===== config.mk =====
export PLATFORM = asap7
export DESIGN_NAME = axistream_pattern_source_flat
export DESIGN_NICKNAME = d
export VERILOG_FILES = /design/src/rtl/axistream_pattern_source_if.sv /design/src/rtl/axistream_pattern_source.sv /design/src/flat_wrapper.sv
export SDC_FILE = /design/constraint.sdc
export NUM_CORES = 1
export LEC_CHECK = 0
export BUFFER_PORTS_ARGS = -buffer_cell BUFx2_ASAP7_75t_R
export CAP_MARGIN = 20
export CORE_MARGIN = 1
export CORE_UTILIZATION = 35
export CORNER = BC
export DETAILED_ROUTE_END_ITERATION = 6
export HOLD_SLACK_MARGIN = 10.0
export PLACE_DENSITY_LB_ADDON = 0.25
export SLEW_MARGIN = 20
export SYNTH_ARGS = -nofsm -noshare
export SYNTH_HDL_FRONTEND = slang
export SYNTH_SLANG_ARGS = --single-unit

===== constraint.sdc =====
# times in ps, capacitances in fF
create_clock -name clk -period 245 [get_ports clk]
set_input_delay 24.5 -clock clk [delete_from_list [all_inputs] [get_ports clk]]
set_output_delay 24.5 -clock clk [all_outputs]
set_load 3 [all_outputs]

===== src/rtl/axistream_pattern_source_if.sv =====
// Command and AXI-stream bus of the pattern source.
// The master side belongs to the pattern source and the slave side to its upstream/downstream user.
interface axistream_pattern_source_if #(
    parameter int unsigned DATA_WIDTH = 8,
    parameter int unsigned LEN_WIDTH  = 8
);
    logic                  cmd_valid;
    logic                  cmd_ready;
    logic [LEN_WIDTH-1:0]  cmd_len;
    logic [DATA_WIDTH-1:0] cmd_seed;
    logic                  dest_tvalid;
    logic                  dest_tready;
    logic [DATA_WIDTH-1:0] dest_tdata;
    logic                  dest_tlast;

    modport master (
        input  cmd_valid, cmd_len, cmd_seed, dest_tready,
        output cmd_ready, dest_tvalid, dest_tdata, dest_tlast
    );

    modport slave (
        output cmd_valid, cmd_len, cmd_seed, dest_tready,
        input  cmd_ready, dest_tvalid, dest_tdata, dest_tlast
    );
endinterface


===== src/rtl/axistream_pattern_source.sv =====
// AXI-stream traffic source: each accepted command (len, seed) becomes one packet of
// incrementing data words, with tlast on the final beat and a done pulse afterwards.
module axistream_pattern_source #(
    parameter int unsigned DATA_WIDTH = 8,
    parameter int unsigned LEN_WIDTH  = 8,
    parameter int unsigned CNT_WIDTH  = 16
) (
    input  logic                 clk,
    input  logic                 rst,
    axistream_pattern_source_if.master bus,
    output logic                 busy,
    output logic                 done,
    output logic [CNT_WIDTH-1:0] pkt_count
);
    typedef enum logic {
        IDLE = 1'b0,
        SEND = 1'b1
    } state_t;

    state_t                r_state;
    logic [DATA_WIDTH-1:0] r_data;
    logic [LEN_WIDTH-1:0]  r_remaining;
    logic                  r_done;
    logic [CNT_WIDTH-1:0]  r_pkt_count;

    logic w_send;
    logic w_last;
    logic w_beat;

    assign w_send = (r_state == SEND);
    assign w_last = (r_remaining == LEN_WIDTH'(1));
    assign w_beat = w_send && bus.dest_tready;

    // Control, data and counters
    always_ff @(posedge clk) begin
        if (rst) begin
            r_state     <= IDLE;
            r_data      <= '0;
            r_remaining <= '0;
            r_done      <= 1'b0;
            r_pkt_count <= '0;
        end else begin
            r_done <= 1'b0;
            case (r_state)
                IDLE: begin
                    // A zero-length command is consumed here without producing a packet
                    if (bus.cmd_valid && (bus.cmd_len != '0)) begin
                        r_data      <= bus.cmd_seed;
                        r_remaining <= bus.cmd_len;
                        r_state     <= SEND;
                    end
                end
                SEND: begin
                    if (w_beat) begin
                        r_data      <= r_data + DATA_WIDTH'(1);
                        r_remaining <= r_remaining - LEN_WIDTH'(1);
                        if (w_last) begin
                            r_state     <= IDLE;
                            r_done      <= 1'b1;
                            r_pkt_count <= r_pkt_count + CNT_WIDTH'(1);
                        end
                    end
                end
                default: r_state <= IDLE;
            endcase
        end
    end

    // Handshake outputs come from registers only; rst masks them in its own cycle
    assign bus.cmd_ready   = !rst && !w_send;
    assign bus.dest_tvalid = !rst && w_send;
    assign bus.dest_tdata  = r_data;
    assign bus.dest_tlast  = !rst && w_send && w_last;

    assign busy      = w_send;
    assign done      = r_done;
    assign pkt_count = r_pkt_count;
endmodule


===== src/flat_wrapper.sv =====
// flat-port wrapper written by rule: the top's interface ports become plain ports
module axistream_pattern_source_flat 
#(
    parameter int unsigned DATA_WIDTH = 8,
    parameter int unsigned LEN_WIDTH  = 8,
    parameter int unsigned CNT_WIDTH  = 16
)
  (clk, rst, busy, done, pkt_count, bus_cmd_valid, bus_cmd_len, bus_cmd_seed, bus_dest_tready, bus_cmd_ready, bus_dest_tvalid, bus_dest_tdata, bus_dest_tlast);
  axistream_pattern_source_if #(.DATA_WIDTH(DATA_WIDTH), .LEN_WIDTH(LEN_WIDTH)) bus_i ();
  input  logic clk;
  input  logic rst;
  output logic busy;
  output logic done;
  output logic [CNT_WIDTH-1:0] pkt_count;
  input wire logic [$bits(bus_i.cmd_valid)-1:0] bus_cmd_valid;
  input wire logic [$bits(bus_i.cmd_len)-1:0] bus_cmd_len;
  input wire logic [$bits(bus_i.cmd_seed)-1:0] bus_cmd_seed;
  input wire logic [$bits(bus_i.dest_tready)-1:0] bus_dest_tready;
  output wire logic [$bits(bus_i.cmd_ready)-1:0] bus_cmd_ready;
  output wire logic [$bits(bus_i.dest_tvalid)-1:0] bus_dest_tvalid;
  output wire logic [$bits(bus_i.dest_tdata)-1:0] bus_dest_tdata;
  output wire logic [$bits(bus_i.dest_tlast)-1:0] bus_dest_tlast;
  assign bus_i.cmd_valid = bus_cmd_valid;
  assign bus_i.cmd_len = bus_cmd_len;
  assign bus_i.cmd_seed = bus_cmd_seed;
  assign bus_i.dest_tready = bus_dest_tready;
  assign bus_cmd_ready = bus_i.cmd_ready;
  assign bus_dest_tvalid = bus_i.dest_tvalid;
  assign bus_dest_tdata = bus_i.dest_tdata;
  assign bus_dest_tlast = bus_i.dest_tlast;
  axistream_pattern_source #(.DATA_WIDTH(DATA_WIDTH), .LEN_WIDTH(LEN_WIDTH), .CNT_WIDTH(CNT_WIDTH)) u_core (.clk(clk), .rst(rst), .bus(bus_i), .busy(busy), .done(done), .pkt_count(pkt_count));
endmodule

==> results of run 1 <==
==> layer usage <==
layer	part of all wire, %	vias to the layer above
M1	-	957
M2	43	1213
M3	46	107
M4	8.3	25
M5	2.7	0
M6	0	0
M7	0	-
==> cell families (layout without fill, tap and decap cells) <==
| group | Yosys count | count (layout) | synth area share [%] |
|---|---|---|---|
| AO/OA/AOI/OAI | 51 | 51 | 18.4 |
| XOR/XNOR | 8 | 8 | 4.34 |
| buffers and inverters | 50 | 103 | 9.52 |
| flip-flops | 34 | 34 | 33.2 |
| AND/OR/NAND/NOR | 104 | 104 | 34.5 |
==> Yosys cell counts (8+ instances only) <==
cell type and n:
AND4x1 8, DFFHQNx1 34, AO21x1 22, OR3x1 8
NAND2x1 11, BUFx2 9, INVx1 34, AND3x1 19
NOR2x1 13, AND2x2 14, OR4x1 9
==> worst paths after layout <==
path / from / to / cells after the start / slack, ps
max reg2reg: u_core.pkt_count[2]$_SDFFE_PP0P_ / u_core.pkt_count[12]$_SDFFE_PP0P_ / 5 / 29
min: bus_cmd_len[5] / u_core.r_remaining[5]$_SDFFE_PP0P_ / 4 / 12
max: u_core.r_remaining[5]$_SDFFE_PP0P_ / bus_dest_tlast / 4 / 24
min reg2reg: u_core.pkt_count[4]$_SDFFE_PP0P_ / u_core.pkt_count[4]$_SDFFE_PP0P_ / 1 / 44
==> registers in the layout, indices dropped and copies added, names as in the netlist <==
signal and count:
u_core.busy 1, u_core.done 1, u_core.bus.dest_tdata 8, u_core.r_remaining 8
u_core.pkt_count 16
==> report_power, final <==
part	switching [mW]	internal, mW
sequential	0.0147	0.222
clock	0.0779	0.0637
combinational	0.0598	0.0539
total	0.152	0.340
==> tightest hold or removal path: cells and delay by family <==
family          cells  cell delay [ps]
compound gates      2               21
buf+inv             1               11
simple gates        1                7
==> cell type report <==
class                   count  share of cell area [%]
clock inverters             1                   0.285
inverters                  34                    4.16
repair buffers             61                    12.7
clock buffers               7                    1.88
flip-flops and latches     34                    27.7
multi-input cells         163                    47.9
well taps                  66                    5.38
==> flow_summary.toml, run 1 <==
[outcome]
status = "finished, final reports clean"

[clock_network]
clock_sinks = 34
ctsHoldBuffers = 4
cts.htree.levels = 2
ctsRootBufferMaster = "BUFx2"
cts_tree = "done"
postCtsSetupBuffers = 0
numCtsBuffers = 5
clk_pin_slew_ps = 24
clk_latency_ps = 39
ctsResizeCount = 0
cts_buffer_depth = 2

[floorplanning]
die_area_um2 = 126
fp.coreArea_um2 = 81.8
dieHeight_um = 11.2
dieWidth_um = 11.2
rows = 33
initial_core_util_pct = 36.5
num_io_pins = 49

[critical_path]
critical-path-top-delay-family = "simple AND/OR/NAND/NOR gates"
worstPathMaxFanout = 8
worstSetupEndpointType = "output port"
cp.arrival_ps = 197
criticalPathCategory = "register to output port"
cp-start-kind = "register"
worst_path_max_delay_cell = "DFFHQNx1"
crit_buf_inv = 1
max_stage_delay_ps = 51
critical_path_required_ps = 221
cp_cell_sequence = "AND4x1, AND5x2, AND2x2, BUFx2"

[synth]
synthFlopType = "DFFHQNx1"
synth-seq-cells = 34
synth.area.top_cells = "DFFHQNx1 33%, AO21x1 6.4%, AND3x1 5.6%, INVx1 5.0%, AND2x2 4.1%"
yosys.area.top_type = "DFFHQNx1"
seq_area_frac_synth_pct = 33.2
ys_types = 32
synth_warnings = 1
syn_avg_cell_area_um2 = 0.121
syn_inst = 247
synth_top_area_share_pct = 33.2
syn-num-nets = 267
syn_area_um2 = 29.9
synthArstFlopShare_pct = 0

[timing]
whs_ps = 12.3
rsz0062_at_grt = "no"
slew_viol_final = 0
min_period_over_period_pct = 90.3
fin_ws_ps = 23.8
worst_pin_slew_ps = 73.5
fmax_mhz = 4520
setup_tns_ps = 0
relSlewSlack_pct = 77.0
fin_crit_ps = 221
setup_viol_count_final = 0
clock_skew_ps = 3.82
hold_viol_final = 0

[pwr]
vdd_ir_drop_max_mv = 3.23
power_density_mw_per_mm2 = 13800
power.total_mw = 0.492
leakage_nw = 21.4

[flow_run]
max_cap_violations = 0

[routing]
m3_length_um = 287
wl_per_cell_um = 1.70
num_vias = 2302
drcViolationCount = 0
avgViaCountPerCell = 6.29
drtAntennaViolNets = 0
wl_m2_um = 266
wl_um = 624
dr.pass1.iters = 4
dr_wl_m4_um = 52
drt_iter0_drc = 34

[final_layout]
syn_to_final_growth_pct = 19.7
regArea_um2 = 9.91
mostFrequentLayoutCells = "60 x BUFx2, 34 x INVx1, 34 x DFFHQNx1"
layout.cells.most_common = "BUFx2"
drive_gt1_share_pct = 36.0
final_nets = 319
final_util_pct = 43.7
stdcell_count = 366
n_antenna_cell = 0
fillCellCount = 468
multi_input_area_um2 = 17.1
finalInstanceArea_um2 = 35.8

[place]
portBuffers = 48
hpwlAfterDp_um = 465
gp_congestion = 0.510
dpl_cell_area_um2 = 34.6
dp.cells = 352
dpl_worst_slack_ps = 29.3

[min_path]
hold_path_class = "input port to register"

[grt]
first_global_vias = 2282
use_m2_pct = 14.6
top_usage_layer = "M2"
grt_start_max_net_pins = 28
track_usage_pct = 6.34
use_m4_pct = 2.49
grt_pass1_wl_um = 1030
overflow = 0
grt_use_m3_pct = 12.1
No activity file was read; power rests on OpenSTA's default activity.
==> run 2, diff against run 1 <==
--- a/config.mk
+++ b/config.mk
@@ -13,6 +13,7 @@
 export DETAILED_ROUTE_END_ITERATION = 6
 export HOLD_SLACK_MARGIN = 10.0
 export PLACE_DENSITY_LB_ADDON = 0.25
+export RECOVER_POWER = 100
 export SLEW_MARGIN = 20
 export SYNTH_ARGS = -nofsm -noshare
 export SYNTH_HDL_FRONTEND = slang
==> run 2 against run 1 <==
Total power down 0.14%. Utilization down 0.27 points. Count of clock-buffer cells in the layout unchanged. Sequential share of layout area up 0.17 points. Cell area down 0.61%. Register-to-register slack about the same. Global-route usage unchanged. Fmax up 0.62%. Clock skew up 0.063 ps. Via count about the same. Critical path type unchanged. Largest cell class unchanged.
==> flow_summary.toml, run 2 (synthesis results as in run 1) <==
[routing]
dr_wl_m4_um = 52
num_vias = 2303
dr.pass1.iters = 4
drtAntennaViolNets = 0
drcViolationCount = 0
m3_length_um = 288
wl_per_cell_um = 1.70
avgViaCountPerCell = 6.29
wl_um = 624
drt_iter0_drc = 41
wl_m2_um = 266

[timing]
fin_ws_ps = 25.2
min_period_over_period_pct = 89.7
relSlewSlack_pct = 75.2
whs_ps = 12.3
setup_viol_count_final = 0
slew_viol_final = 0
rsz0062_at_grt = "no"
worst_pin_slew_ps = 79.3
fmax_mhz = 4550
fin_crit_ps = 220
hold_viol_final = 0
setup_tns_ps = 0
clock_skew_ps = 3.89

[pwr]
leakage_nw = 21.3
vdd_ir_drop_max_mv = 3.23
power_density_mw_per_mm2 = 13800
power.total_mw = 0.491

[final_layout]
stdcell_count = 366
final_util_pct = 43.5
largest_reg_flops = 16
n_antenna_cell = 0
finalInstanceArea_um2 = 35.5
syn_to_final_growth_pct = 19.0
mostFrequentLayoutCells = "63 x BUFx2, 34 x INVx1, 34 x DFFHQNx1"
fillCellCount = 468
layout.cells.most_common = "BUFx2"
drive_gt1_share_pct = 35.7
final_nets = 319

[critical_path]
critical-path-top-delay-family = "buffers and inverters"
cp_cell_sequence = "BUFx2, NOR2x1, AND2x2, BUFx2"
cp.arrival_ps = 195
cp-start-kind = "register"
worstPathMaxFanout = 27
crit_buf_inv = 2
critical_path_required_ps = 221
worst_path_max_delay_cell = "BUFx2"
crit_top_cell = "BUFx2"
startpoint = "u_core.busy$_SDFF_PP0_"
rr_startpoint = "u_core.pkt_count[2]$_SDFFE_PP0P_"
max_stage_delay_ps = 46
worstSetupEndpointType = "output port"
criticalPathCategory = "register to output port"

[clock_network]
cts_tree = "done"
ctsRootBufferMaster = "BUFx2"
clk_pin_slew_ps = 26
clock_sinks = 34
numCtsBuffers = 5
clk_latency_ps = 39
cts.htree.levels = 2
cts_buffer_depth = 2

[floorplanning]
dieHeight_um = 11.2
die_area_um2 = 126
initial_core_util_pct = 36.5
num_io_pins = 49
fp.coreArea_um2 = 81.8
rows = 33
dieWidth_um = 11.2

[place]
dp.cells = 352
portBuffers = 48
gp_congestion = 0.510
dpl_worst_slack_ps = 29.3
dpl_cell_area_um2 = 34.6
hpwlAfterDp_um = 465

[grt]
first_global_vias = 2282
overflow = 0
grt_start_max_net_pins = 28
grt_pass1_wl_um = 1030
track_usage_pct = 6.34

[min_path]
hold_path_class = "input port to register"
hp-start = "bus_cmd_len[5]"

[flow_run]
max_cap_violations = 0

[outcome]
status = "finished, final reports clean"
## run 2: cell type report
cell class	instances	area, um2	area share, %
multi-input combinational	163	16.9	47.7
sequential	34	9.91	27.9
timing repair buffer	61	4.51	12.7
tap	66	1.92	5.41
inverter	34	1.49	4.18
clock buffer	7	0.671	1.89
clock inverter	1	0.102	0.287
## run 2: worst paths after layout
kind,cells after the start,slack (ps),to
setup reg to reg,5,30,u_core.pkt_count[12]$_SDFFE_PP0P_
setup / recovery,4,25,bus_dest_tlast
hold reg to reg,1,44,u_core.pkt_count[4]$_SDFFE_PP0P_
hold / removal,4,12,u_core.r_remaining[5]$_SDFFE_PP0P_
## run 2: timing repair
item                      in CTS  in global routing
resized for setup              0                  0
hold buffers                   4                  2
hold endpoints to repair       4                  2
setup buffers                  0                  0
## run 2: metal layers
metal | global-route usage (%) | share of wire [%]
M5 | 1.88 | 2.7
M2 | 14.6 | 43
M4 | 2.49 | 8.3
M3 | 12.1 | 46
M7 | 0 | 0
M6 | 0 | 0
## run 2: worst reg2reg max path, stage by stage, from the launching register on
cell and delay [ps]:
DFFHQNx1 50, OR5x1 44, OR2x2 21, OR5x1 56, OAI21x1 16, AND3x2 21
## run 2: power breakdown
group	internal (mW)	total (mW)	switching, mW
logic	0.0536	0.113	0.0596
registers	0.222	0.237	0.0147
clock network	0.0637	0.142	0.0778
total	0.339	0.491	0.152
==> run 3, diff against run 2 <==
--- a/config.mk
+++ b/config.mk
@@ -10,9 +10,9 @@
 export CORE_MARGIN = 1
 export CORE_UTILIZATION = 35
 export CORNER = BC
+export CTS_BUF_LIST = BUFx4_ASAP7_75t_R
 export DETAILED_ROUTE_END_ITERATION = 6
 export HOLD_SLACK_MARGIN = 10.0
-export PLACE_DENSITY_LB_ADDON = 0.25
 export RECOVER_POWER = 100
 export SLEW_MARGIN = 20
 export SYNTH_ARGS = -nofsm -noshare
==> run 3 against run 2 <==
Critical path depth is the same. Cell area is the same. Register-to-register slack gained 3 ps. Via count up 2.9%. Worst setup slack got worse by 1.7 ps. Largest power group unchanged. Total power is 1.4% lower. Die area unchanged. First-iteration DRC count increased by 20%. Global-route usage about the same.
==> flow_summary.toml, run 3 (synthesis results as in run 1) <==
[place]
gp_congestion = 0.510
portBuffers = 48
hpwlAfterDp_um = 473
dp.cells = 353
dpl_worst_slack_ps = 29.0

[routing]
avgViaCountPerCell = 6.46
dr_wl_m4_um = 64
drt_iter0_drc = 49
m3_length_um = 278
num_vias = 2370
wl_m2_um = 274
dr.pass1.iters = 3
wl_um = 635
wl_per_cell_um = 1.73
drtAntennaViolNets = 0
drcViolationCount = 0

[clock_network]
cts.htree.levels = 2
ctsResizeCount = 0
clock_sinks = 34
clk_pin_slew_ps = 16
cts_buffer_depth = 2
ctsHoldBuffers = 6
clk_latency_ps = 42
ctsRootBufferMaster = "BUFx4"
numCtsBuffers = 5
cts_tree = "done"
postCtsSetupBuffers = 0

[timing]
setup_viol_count_final = 0
worst_pin_slew_ps = 96.5
relSlewSlack_pct = 69.9
fmax_mhz = 4510
min_period_over_period_pct = 90.4
slew_viol_final = 0
fin_ws_ps = 23.4
fin_crit_ps = 222
setup_tns_ps = 0
clock_skew_ps = 2.84
hold_viol_final = 0
rsz0062_at_grt = "no"

[critical_path]
crit_buf_inv = 1
rr_worst_depth = 5
worst_path_max_delay_cell = "DFFHQNx1"
cp.arrival_ps = 197
criticalPathCategory = "register to output port"
rr_startpoint = "u_core.pkt_count[2]$_SDFFE_PP0P_"
cp-start-kind = "register"
reg2reg_slack_ps = 33
critical-path-top-delay-family = "simple AND/OR/NAND/NOR gates"
worstSetupEndpointType = "output port"
worstPathMaxFanout = 8
worstReg2RegEnd = "u_core.pkt_count[10]$_SDFFE_PP0P_"
max_stage_delay_ps = 50
critical_path_required_ps = 221
cp_cell_sequence = "AND4x1, AND5x2, AND2x2, BUFx2"

[final_layout]
stdcell_count = 367
n_antenna_cell = 0
layout.cells.most_common = "BUFx2"
regArea_um2 = 9.91
largest_reg_flops = 16
drive_gt1_share_pct = 35.9
syn_to_final_growth_pct = 19.0
final_nets = 320
mostFrequentLayoutCells = "59 x BUFx2, 34 x INVx1, 34 x DFFHQNx1"
fillCellCount = 478
final_util_pct = 43.5
multi_input_area_um2 = 16.9

[grt]
track_usage_pct = 6.38
grt_pass1_wl_um = 1020
grt_start_max_net_pins = 19
overflow = 0
first_global_vias = 2279

[floorplanning]
num_io_pins = 49
fp.coreArea_um2 = 81.8
initial_core_util_pct = 36.5
rows = 33
dieWidth_um = 11.2
die_area_um2 = 126
dieHeight_um = 11.2

[min_path]
whs_path_depth = 4
holdPathEnd = "u_core.r_remaining[4]$_SDFFE_PP0P_"
hp-start = "bus_cmd_len[4]"
hold_path_class = "input port to register"

[pwr]
power_density_mw_per_mm2 = 13600
p_sw_mw = 0.154
internal-power_mw = 0.331
vdd_ir_drop_max_mv = 3.16
power.total_mw = 0.484
seqPwrFrac_pct = 49.0
switching_share_pct = 31.7
clkPwrFrac_pct = 27.6
leakage_nw = 21.3
power_frac_comb_pct = 23.3

[flow_run]
max_cap_violations = 0

[outcome]
status = "finished, final reports clean"
-- run 3: cell types whose count changed in the layout (fill, tap and decap cells not counted) --
cell	before	now
INVx3	0	2
BUFx4	0	5
BUFx12	1	0
INVx2	0	1
BUFx3	4	3
BUFx2	63	59
INVx5	1	0
-- run 3: worst max path at each step --
| stage | cells after the start | slack [ps] | from | end |
|---|---|---|---|---|
| 4_1_cts | 4 | 22 | u_core.r_remaining[5]$_SDFFE_PP0P_ | bus_dest_tlast |
| 2_1_floorplan | 6 | 42 | u_core.pkt_count[1]$_SDFFE_PP0P_ | u_core.pkt_count[10]$_SDFFE_PP0P_ |
| 5_1_grt | 4 | 18 | u_core.r_remaining[5]$_SDFFE_PP0P_ | bus_dest_tlast |
| 6_report | 4 | 23 | u_core.r_remaining[5]$_SDFFE_PP0P_ | bus_dest_tlast |
| 3_5_place_dp | 5 | 29 | u_core.pkt_count[2]$_SDFFE_PP0P_ | u_core.pkt_count[12]$_SDFFE_PP0P_ |
| 3_3_place_gp | 5 | 31 | u_core.pkt_count[2]$_SDFFE_PP0P_ | u_core.pkt_count[12]$_SDFFE_PP0P_ |
-- run 3: final cells by class --
| class | instances | share of cell area (%) |
|---|---|---|
| clock buffers | 5 | 1.44 |
| clock inverters | 3 | 0.574 |
| inverters | 34 | 4.18 |
| multi-input cells | 163 | 47.7 |
| flip-flops and latches | 34 | 27.9 |
| well taps | 66 | 5.41 |
| repair buffers | 62 | 12.8 |
-- run 3: tightest hold or removal path, stage by stage --
cell,delay [ps]
BUFx2,11
AO21x1,14
NAND2x1,7
AOI21x1,7
-- run 3: through the flow --
stage | hold slack (ps) | cell area (um2)
detailed placement | 42.6 | 34.6
CTS | 10.2 | 35.8
global route | 10.3 | 35.5
finish | 10.4 | 35.5
floorplan | 24.0 | 29.9
global placement | 42.6 | 34.6
-- run 3: power by group through the flow --
stage               logic (mW)  registers [mW]  clock network [mW]
floorplan               0.0950           0.242                   0
global placement         0.112           0.245                   0
detailed placement       0.113           0.245                   0
CTS                      0.115           0.238               0.135
global route             0.119           0.238               0.141
finish                   0.113           0.238               0.134
-- run 3: layer usage --
| layer | global-route usage, % | part of all wire, % | vias up |
|---|---|---|---|
| M7 | 0 | 0 | - |
| M6 | 0 | 0 | 0 |
| M5 | 1.88 | 2.8 | 0 |
| M4 | 2.97 | 10 | 21 |
| M3 | 11.6 | 44 | 124 |
| M2 | 14.9 | 43 | 1266 |
| M1 | - | - | 959 |
